==> src/rtl/im_loader_pkg.sv <==
`default_nettype none
// ============================================================================
// Module      : im_loader_pkg
// Description : Shared states and frame constants for the instruction-memory
//               loader.
// Revision    : 1.0
// ============================================================================
package im_loader_pkg;

    localparam logic [31:0] c_IM_BASE_ADDR = 32'h0000_3000;
    localparam int          c_LEN_BYTES    = 2;
    localparam int          c_WORD_BYTES   = 4;
    localparam int          c_CHK_BYTES    = 1;

    typedef enum logic [2:0] {
        S_IDLE   = 3'd0,
        S_LEN_HI = 3'd1,
        S_LEN_LO = 3'd2,
        S_DATA   = 3'd3,
        S_CHK    = 3'd4,
        S_DONE   = 3'd5,
        S_ERR    = 3'd6
    } state_t;

endpackage
`default_nettype wire

==> src/rtl/im_word_packer.sv <==
`default_nettype none
// ============================================================================
// Module      : im_word_packer
// Description : Packs bytes MSB-first into 32-bit words and keeps the running
//               XOR checksum of every packed byte.
// Revision    : 1.0
// ============================================================================
module im_word_packer
    import im_loader_pkg::*;
(
    input  logic        clk,
    input  logic        reset,
    input  logic        i_clear,
    input  logic        i_byte_en,
    input  logic [7:0]  i_byte,
    output logic        o_last_byte,
    output logic        o_word_ready,
    output logic [31:0] o_word,
    output logic [7:0]  o_checksum
);

    localparam logic [1:0] c_LAST_IDX = 2'(c_WORD_BYTES - 1);

    logic [1:0]  r_byte_cnt;
    logic [23:0] r_shift;
    logic [31:0] r_word;
    logic        r_word_ready;
    logic [7:0]  r_checksum;

    assign o_last_byte  = i_byte_en && (r_byte_cnt == c_LAST_IDX);
    assign o_word_ready = r_word_ready;
    assign o_word       = r_word;
    assign o_checksum   = r_checksum;

    // The finished word is copied out so the shifter can take the next
    // word's first byte in the same cycle the write strobe is high.
    always_ff @(posedge clk or negedge reset) begin
        if (!reset) begin
            r_byte_cnt   <= 2'd0;
            r_shift      <= 24'd0;
            r_word       <= 32'd0;
            r_word_ready <= 1'b0;
            r_checksum   <= 8'd0;
        end else begin
            r_word_ready <= 1'b0;
            if (i_clear) begin
                r_byte_cnt <= 2'd0;
                r_shift    <= 24'd0;
                r_checksum <= 8'd0;
            end else if (i_byte_en) begin
                r_checksum <= r_checksum ^ i_byte;
                r_shift    <= {r_shift[15:0], i_byte};
                if (o_last_byte) begin
                    r_word       <= {r_shift, i_byte};
                    r_word_ready <= 1'b1;
                    r_byte_cnt   <= 2'd0;
                end else begin
                    r_byte_cnt <= r_byte_cnt + 2'd1;
                end
            end
        end
    end

endmodule
`default_nettype wire

==> src/rtl/im_loader.sv <==
`default_nettype none
// ============================================================================
// Module      : im_loader
// Description : Loads a length-prefixed, XOR-checked byte stream into the
//               instruction memory and holds the CPU until it is verified.
// Revision    : 1.0
// ============================================================================
module im_loader
    import im_loader_pkg::*;
#(
    parameter int DEPTH_WORDS = 4096,
    parameter int ADDR_W      = 12
) (
    input  logic              clk,
    input  logic              reset,
    input  logic              start,
    input  logic              rx_valid,
    input  logic [7:0]        rx_data,
    output logic              rx_ready,
    output logic              im_we,
    output logic [ADDR_W-1:0] im_waddr,
    output logic [31:0]       im_wdata,
    output logic              cpu_hold,
    output logic              done,
    output logic              err,
    output logic [ADDR_W:0]   words_loaded
);

    state_t          r_state;
    state_t          w_next;
    logic [7:0]      r_len_hi;
    logic [15:0]     r_len;
    logic [ADDR_W:0] r_words_loaded;

    logic        w_xfer;
    logic        w_clear;
    logic        w_byte_en;
    logic        w_last_byte;
    logic        w_last_word;
    logic        w_word_ready;
    logic [15:0] w_len;
    logic [7:0]  w_checksum;

    assign rx_ready     = (r_state == S_LEN_HI) || (r_state == S_LEN_LO) ||
                          (r_state == S_DATA)   || (r_state == S_CHK);
    assign w_xfer       = rx_valid && rx_ready;
    assign w_byte_en    = w_xfer && (r_state == S_DATA);
    assign w_len        = {r_len_hi, rx_data};
    // Word index of the byte in flight equals words already written, since
    // each write lands three cycles before the next word can complete.
    assign w_last_word  = (32'(r_words_loaded) + 32'd1) == {16'd0, r_len};

    assign done         = (r_state == S_DONE);
    assign err          = (r_state == S_ERR);
    assign cpu_hold     = (r_state != S_DONE);
    assign im_we        = w_word_ready;
    assign im_waddr     = r_words_loaded[ADDR_W-1:0];
    assign words_loaded = r_words_loaded;

    im_word_packer u_packer (
        .clk          (clk),
        .reset        (reset),
        .i_clear      (w_clear),
        .i_byte_en    (w_byte_en),
        .i_byte       (rx_data),
        .o_last_byte  (w_last_byte),
        .o_word_ready (w_word_ready),
        .o_word       (im_wdata),
        .o_checksum   (w_checksum)
    );

    always_comb begin
        w_next  = r_state;
        w_clear = 1'b0;
        case (r_state)
            S_IDLE, S_DONE, S_ERR: begin
                if (start) begin
                    w_next  = S_LEN_HI;
                    w_clear = 1'b1;
                end
            end
            S_LEN_HI: begin
                if (w_xfer) w_next = S_LEN_LO;
            end
            S_LEN_LO: begin
                if (w_xfer) begin
                    if ({16'd0, w_len} > 32'(DEPTH_WORDS)) w_next = S_ERR;
                    else if (w_len == 16'd0)              w_next = S_CHK;
                    else                                   w_next = S_DATA;
                end
            end
            S_DATA: begin
                if (w_last_byte && w_last_word) w_next = S_CHK;
            end
            S_CHK: begin
                if (w_xfer) w_next = (rx_data == w_checksum) ? S_DONE : S_ERR;
            end
            default: w_next = S_IDLE;
        endcase
    end

    always_ff @(posedge clk or negedge reset) begin
        if (!reset) begin
            r_state        <= S_IDLE;
            r_len_hi       <= 8'd0;
            r_len          <= 16'd0;
            r_words_loaded <= '0;
        end else begin
            r_state <= w_next;
            if (w_xfer && (r_state == S_LEN_HI)) r_len_hi <= rx_data;
            if (w_xfer && (r_state == S_LEN_LO)) r_len    <= w_len;
            if (w_clear)           r_words_loaded <= '0;
            else if (w_word_ready) r_words_loaded <= r_words_loaded + 1'b1;
        end
    end

endmodule
`default_nettype wire

==> config.mk <==
export PLATFORM = asap7
export DESIGN_NAME = im_loader
export DESIGN_NICKNAME = d
export VERILOG_FILES = /design/src/rtl/im_loader_pkg.sv /design/src/rtl/im_word_packer.sv /design/src/rtl/im_loader.sv
export SDC_FILE = /design/constraint.sdc
export NUM_CORES = 1
export LEC_CHECK = 0
export ABC_AREA = 1
export BUFFER_PORTS_ARGS = -buffer_cell BUFx2_ASAP7_75t_R
export CAP_MARGIN = 25
export CORE_UTILIZATION = 51
export CORNER = TC
export DETAILED_ROUTE_END_ITERATION = 8
export HOLD_SLACK_MARGIN = 3.0
export PLACE_DENSITY = 0.73
export SLEW_MARGIN = 20
export SYNTH_ARGS = -nofsm -noshare
export SYNTH_HDL_FRONTEND = slang
export SYNTH_SLANG_ARGS = --single-unit
==> constraint.sdc <==
# times in ps, capacitances in fF
create_clock -name clk -period 410 [get_ports clk]
set_input_delay 20.5 -clock clk [delete_from_list [all_inputs] [get_ports clk]]
set_output_delay 20.5 -clock clk [all_outputs]
set_load 2 [all_outputs]
; ---- Word-level counts from Yosys, hierarchy flattened
; Cells that the tools add are included.
[op_classes]
order_cmp = 1
n_reduce_logical = 16
n_bitwise = 2
addsub = 3
n_eq_ne = 15
n_mux = 23
[op_table]
columns = operator, n
row1 = $mux 24, 2
row2 = $mux 13, 2
row3 = $mux 3, 7
row4 = $eq 14x16->1, 1
row5 = $gt 16x13->1 const B, 1
row6 = $logic_not 16->1, 1
row7 = $mux 8, 2
row8 = $pmux 3 s5, 1
row9 = $add 13x1->14 const B, 1
row10 = $add 13x1->13 const B, 1
row11 = $eq 3x3->1 const B, 3
row12 = $eq 8x8->1, 1
row13 = $mux 2, 4
row14 = $ne 2x2->1 const B, 4
row15 = $xor 8x8->8, 1
row16 = $eq 3x2->1 const B, 2
row17 = $logic_and 1x1->1, 6
row18 = $mux 1, 5
row19 = $reduce_and 5->1, 1
row20 = $reduce_bool 2->1, 2
row21 = $eq 3x1->1 const B, 1
row22 = $logic_not 3->1, 1
row23 = $logic_or 1x1->1, 3
row24 = $ne 3x3->1 const B, 1
row25 = other kinds (6), 6
[word_totals]
wordCells = 69
out_inout_bits = 62
ff_bits = 107
input_bits = 12

; ---- Logic depth before layout (Yosys ltp)
[logic_depth]
word_depth = 10
mapped_depth = 14
depth_no_buf = 13

; ---- By module
; Synthesis repeated with hierarchy kept, for this count alone.
[hier_totals]
hier_cells = 653
hier_area_um2 = 91.810
[by_module_without_submodules]
columns = mod, n_inst, seq_area_each_um2, cells_per_inst, area_each_um2
row1 = im_word_packer, 1, 25.398, 305, 47.910
row2 = im_loader, 1, 15.163, 348, 43.900

; ---- Worst setup path after synthesis
; OpenSTA, ideal clock, no wires.
[synth_path]
path_kind = reg-to-reg
start = register r_words_loaded[0] (netlist: words_loaded[0])
end = register r_state[2]
t_required_ps = 388.2
setup_ps = 21.8
slack_ps = 68.4
path_stages_with_launch = 13
period_less_slack_ps = 341.6
t_arrival_ps = 319.8
n_path_buf = 0
path_cell_list = DFFASRHQNx1 NOR2x2 NAND2x2 NOR2x2 AND2x4 NOR2x2 XNOR2x1 NOR2x2 INVx2 NOR2x1 AOI21x1 OAI21x1 NAND2x2
[synth_between]
elab_chain_len = 5
[synth_rtl]
columns = element, line
row1 = "start, declared", im_loader.sv:33  ; logic [ADDR_W:0] r_words_loaded;
row2 = "start signal, assigned", im_loader.sv:113  ; else if (w_word_ready) r_words_loaded <= r_words_loaded + 1'b1;
row3 = $add 13x1->14, im_loader.sv:51  ; assign w_last_word = (32'(r_words_loaded) + 32'd1) == {16'd0, r_len};
row4 = $eq 14x16->1, im_loader.sv:51
row5 = $logic_and 1x1->1, im_loader.sv:93  ; if (w_last_byte && w_last_word) w_next = S_CHK;
row6 = $ne 2x1->1 (no line), n/a
row7 = $reduce_and 5->1 (no line), n/a
row8 = "end signal, assigned", im_loader.sv:109  ; r_state <= w_next;
row9 = "end, declared", im_loader.sv:29  ; state_t r_state;
; Every way passes these cells.
; A chain may end at the register's enable or synchronous reset.

; ---- Final worst setup path
; Same ends and word-level chain as after synthesis.

==> flow_summary.json <==
{
  "status": "finished clean",
  "cpMaxStageDelayCell": "DFFASRHQNx1",
  "critPathMaxFanout": 9,
  "p_sw_share_pct": 40.8,
  "power_frac_seq_pct": 41.4,
  "start_util_pct": 52.0,
  "cts.sinks": 107,
  "grt_pass1_wl_um": 2490,
  "yosys_warnings": 1,
  "synth.area.top_cells": "DFFASRHQNx1 (50%), NOR2x1 (6.9%), INVx1 (6.4%)",
  "netlist_instances": 566,
  "insertion_delay_ps": 69,
  "drive_gt1_share_pct": 22.4,
  "wl_m3_um": 753,
  "cts_buffer_depth": 2,
  "synth-seq-cells": 107,
  "r2r_cells": 12,
  "cap_violations": 0,
  "fin_skew_ps": 5.04,
  "antenna_left": 0,
  "numCtsBuffers": 9,
  "ys_seq_area_share_pct": 50.1,
  "nets": 765,
  "yosys.cell_count.top_type": "INVx1",
  "die_area_um2": 213,
  "irDropWorstVdd_mv": 3.01,
  "drtPass1Iterations": 4,
  "htree_levels": 3,
  "cp-end-kind": "flip-flop",
  "cp_data_arrival_time_ps": 419,
  "synth_common_cells": "INVx1 (118), DFFASRHQNx1 (107), NOR2x1 (64), AO21x1 (49), NAND2x1 (36)",
  "hold_viol": 0,
  "core_um2": 156,
  "avgSynthCellArea_um2": 0.143,
  "io_pins": 74,
  "fmax_mhz": 2710,
  "finalNonFillerCells": 850,
  "ys_types": 30,
  "reg2reg_to": "r_state[2]$_DFFE_PN0P_",
  "cts_tree": "built",
  "rr_startpoint": "words_loaded[0]$_DFFE_PN0P_",
  "crit_end": "r_state[2]$_DFFE_PN0P_",
  "place_inst": 810,
  "slew_viol_final": 0,
  "slew_headroom_pct": 27.2,
  "overflow": 0,
  "combPwrFrac_pct": 42.9,
  "period_needed_ps": 369,
  "num_rows": 46,
  "async_flop_share_pct": 100,
  "antenna_cells": 0,
  "cts_setup_buffers": 0,
  "clk_pin_slew_ps": 31,
  "worst_pin_slew_ps": 233,
  "cts-root-buf": "BUFx4",
  "wl_per_cell_um": 1.84,
  "critPathKind": "reg -> reg",
  "wl_m2_um": 590,
  "synth_ff_type": "DFFASRHQNx1",
  "hpwl_um": 1130,
  "vias": 5571,
  "area_growth_pct": 17.8,
  "period_share_pct": 89.9,
  "port_buffers": 73,
  "crit_chain": "NOR2x2 > NAND2x2 > NOR2x2 > XOR2x1 > NAND2x1 > NAND2x1 > NOR2x1 > NAND2x1 > NOR2x1 > AOI21x1 > OAI21x1 > NAND2x2",
  "cp.required_ps": 460,
  "rsz0062_at_grt": "no",
  "switchingPower_uw": 426,
  "first_global_vias": 4965,
  "min_path_type": "in -> reg",
  "grt_use_total_pct": 9.20,
  "fp.dieH_um": 14.6,
  "drc": 0,
  "p_per_area_nw_per_um2": 11000,
  "p_leak_uw": 0.0627,
  "netlist.area_leader.share_pct": 50.1,
  "routed-wl-m4_um": 182,
  "gp_congestion": 0.575,
  "register_area_um2": 40.6,
  "setup_viol": 0,
  "synth_top_area_cell": "DFFASRHQNx1",
  "multiInputGateArea_um2": 32.5,
  "p_int_uw": 619,
  "fillers": 801,
  "routed_wl_um": 1570,
  "r2r_slack_ps": 41,
  "synth_area_um2": 81.0,
  "cp-start-kind": "flip-flop",
  "die_w_um": 14.6,
  "critPathMostFrequentCell": "NAND2x1",
  "fin_setup_tns_ps": 0,
  "startpoint": "words_loaded[0]$_DFFE_PN0P_",
  "max_stage_delay_ps": 84,
  "grt_max_degree": 67,
  "drt_iter0_markers": 136,
  "vias_per_cell": 6.55,
  "clockPowerShare_pct": 15.7
}
==> state kept, by name, summed over array words and instances, names as in the netlist <==
name                   count
u_packer.r_shift          24
r_len                     16
u_packer.o_checksum        8
u_packer.o_word_ready      1
u_packer.r_byte_cnt        2
words_loaded              13
r_len_hi                   8
r_state                    3
u_packer.o_word           32
==> cell families (layout without fill, tap and decap cells) <==
family	Yosys count	after routing	synth area share, %
XOR/XNOR	20	20	4.00
AND/OR/NAND/NOR	148	148	18.2
flip-flops	107	107	50.1
AO/OA/AOI/OAI	136	136	18.0
other	1	107	0.0540
buffers and inverters	154	240	9.67
==> cell usage in the layout, fill, tap and decap left out, drive strengths merged, types with 15 or more instances in the layout <==
cell type	count
INV	123
AOI21	15
DFFASRHQN	107
NAND2	39
NOR2	70
TIEHI	107
XOR2	16
AO32	30
BUF	116
AO21	49
==> critical path, delay by kind of cell, from the launching register on <==
family          cells  cell delay (ps)
simple gates        9              192
xor+xnor            1               30
compound gates      2               41
flops               1               84
==> power groups by stage <==
stage	logic (µW)	clock network [µW]	registers, µW
after floorplan	369	0	432
after global placement	436	0	440
after detailed placement	443	0	442
after CTS	449	166	433
after global routing	471	176	438
final	448	164	433
==> worst min-delay path by stage <==
stage	from	to	slack (ps)	depth (start not counted)
after floorplan	reset	r_len[0]$_DFFE_PN0P_	-0.7	0
after global placement	reset	words_loaded[10]$_DFFE_PN0P_	42	1
after detailed placement	reset	words_loaded[10]$_DFFE_PN0P_	42	1
after CTS	rx_data[3]	u_packer.o_checksum[3]$_DFFE_PN0P_	4	4
after global routing	rx_data[2]	u_packer.o_checksum[2]$_DFFE_PN0P_	3	4
final	rx_data[3]	u_packer.o_checksum[3]$_DFFE_PN0P_	7	4
==> repair_timing <==
action | in CTS | in global routing
hold buffers | 23 | 1
endpoints found under the hold margin | 72 | 1
gates resized for setup | 0 | 0
==> metal layers <==
metal	part of all wire, %	vias up	global-route usage, %
M1	-	2056	-
M2	38	3114	22.7
M3	48	355	17.5
M4	12	46	2.75
M5	2.5	0	2.36
M6	0	0	0
M7	0	-	0
==> through the flow <==
| stage | cell area (µm²) | utilization [%] | hold slack (ps) | power, µW | setup WS, ps |
|---|---|---|---|---|---|
| finish | 95.3 | 61.3 | 7.34 | 1050 | 41.4 |
| global route | 95.3 | 61.3 | 3.32 | 1080 | 28.0 |
| CTS | 95.3 | 61.2 | 4.39 | 1050 | 42.3 |
| detailed placement | 91.7 | 59.0 | 41.7 | 885 | 47.0 |
| global placement | 91.7 | 59.0 | 41.7 | 876 | 54.5 |
| floorplan | 85.6 | - | -0.663 | 801 | 68.4 |
==> final cells by class <==
cell class,count,share of cell area [%]
Sequential cell,107,42.5
Multi-Input combinational cell,304,34.1
Tap cell,92,2.81
Tie cell,107,4.91
Timing Repair Buffer,104,8.14
Clock buffer,12,1.30
Inverter,120,5.54
Clock inverter,4,0.642
Power figures use the tool's default switching activity.
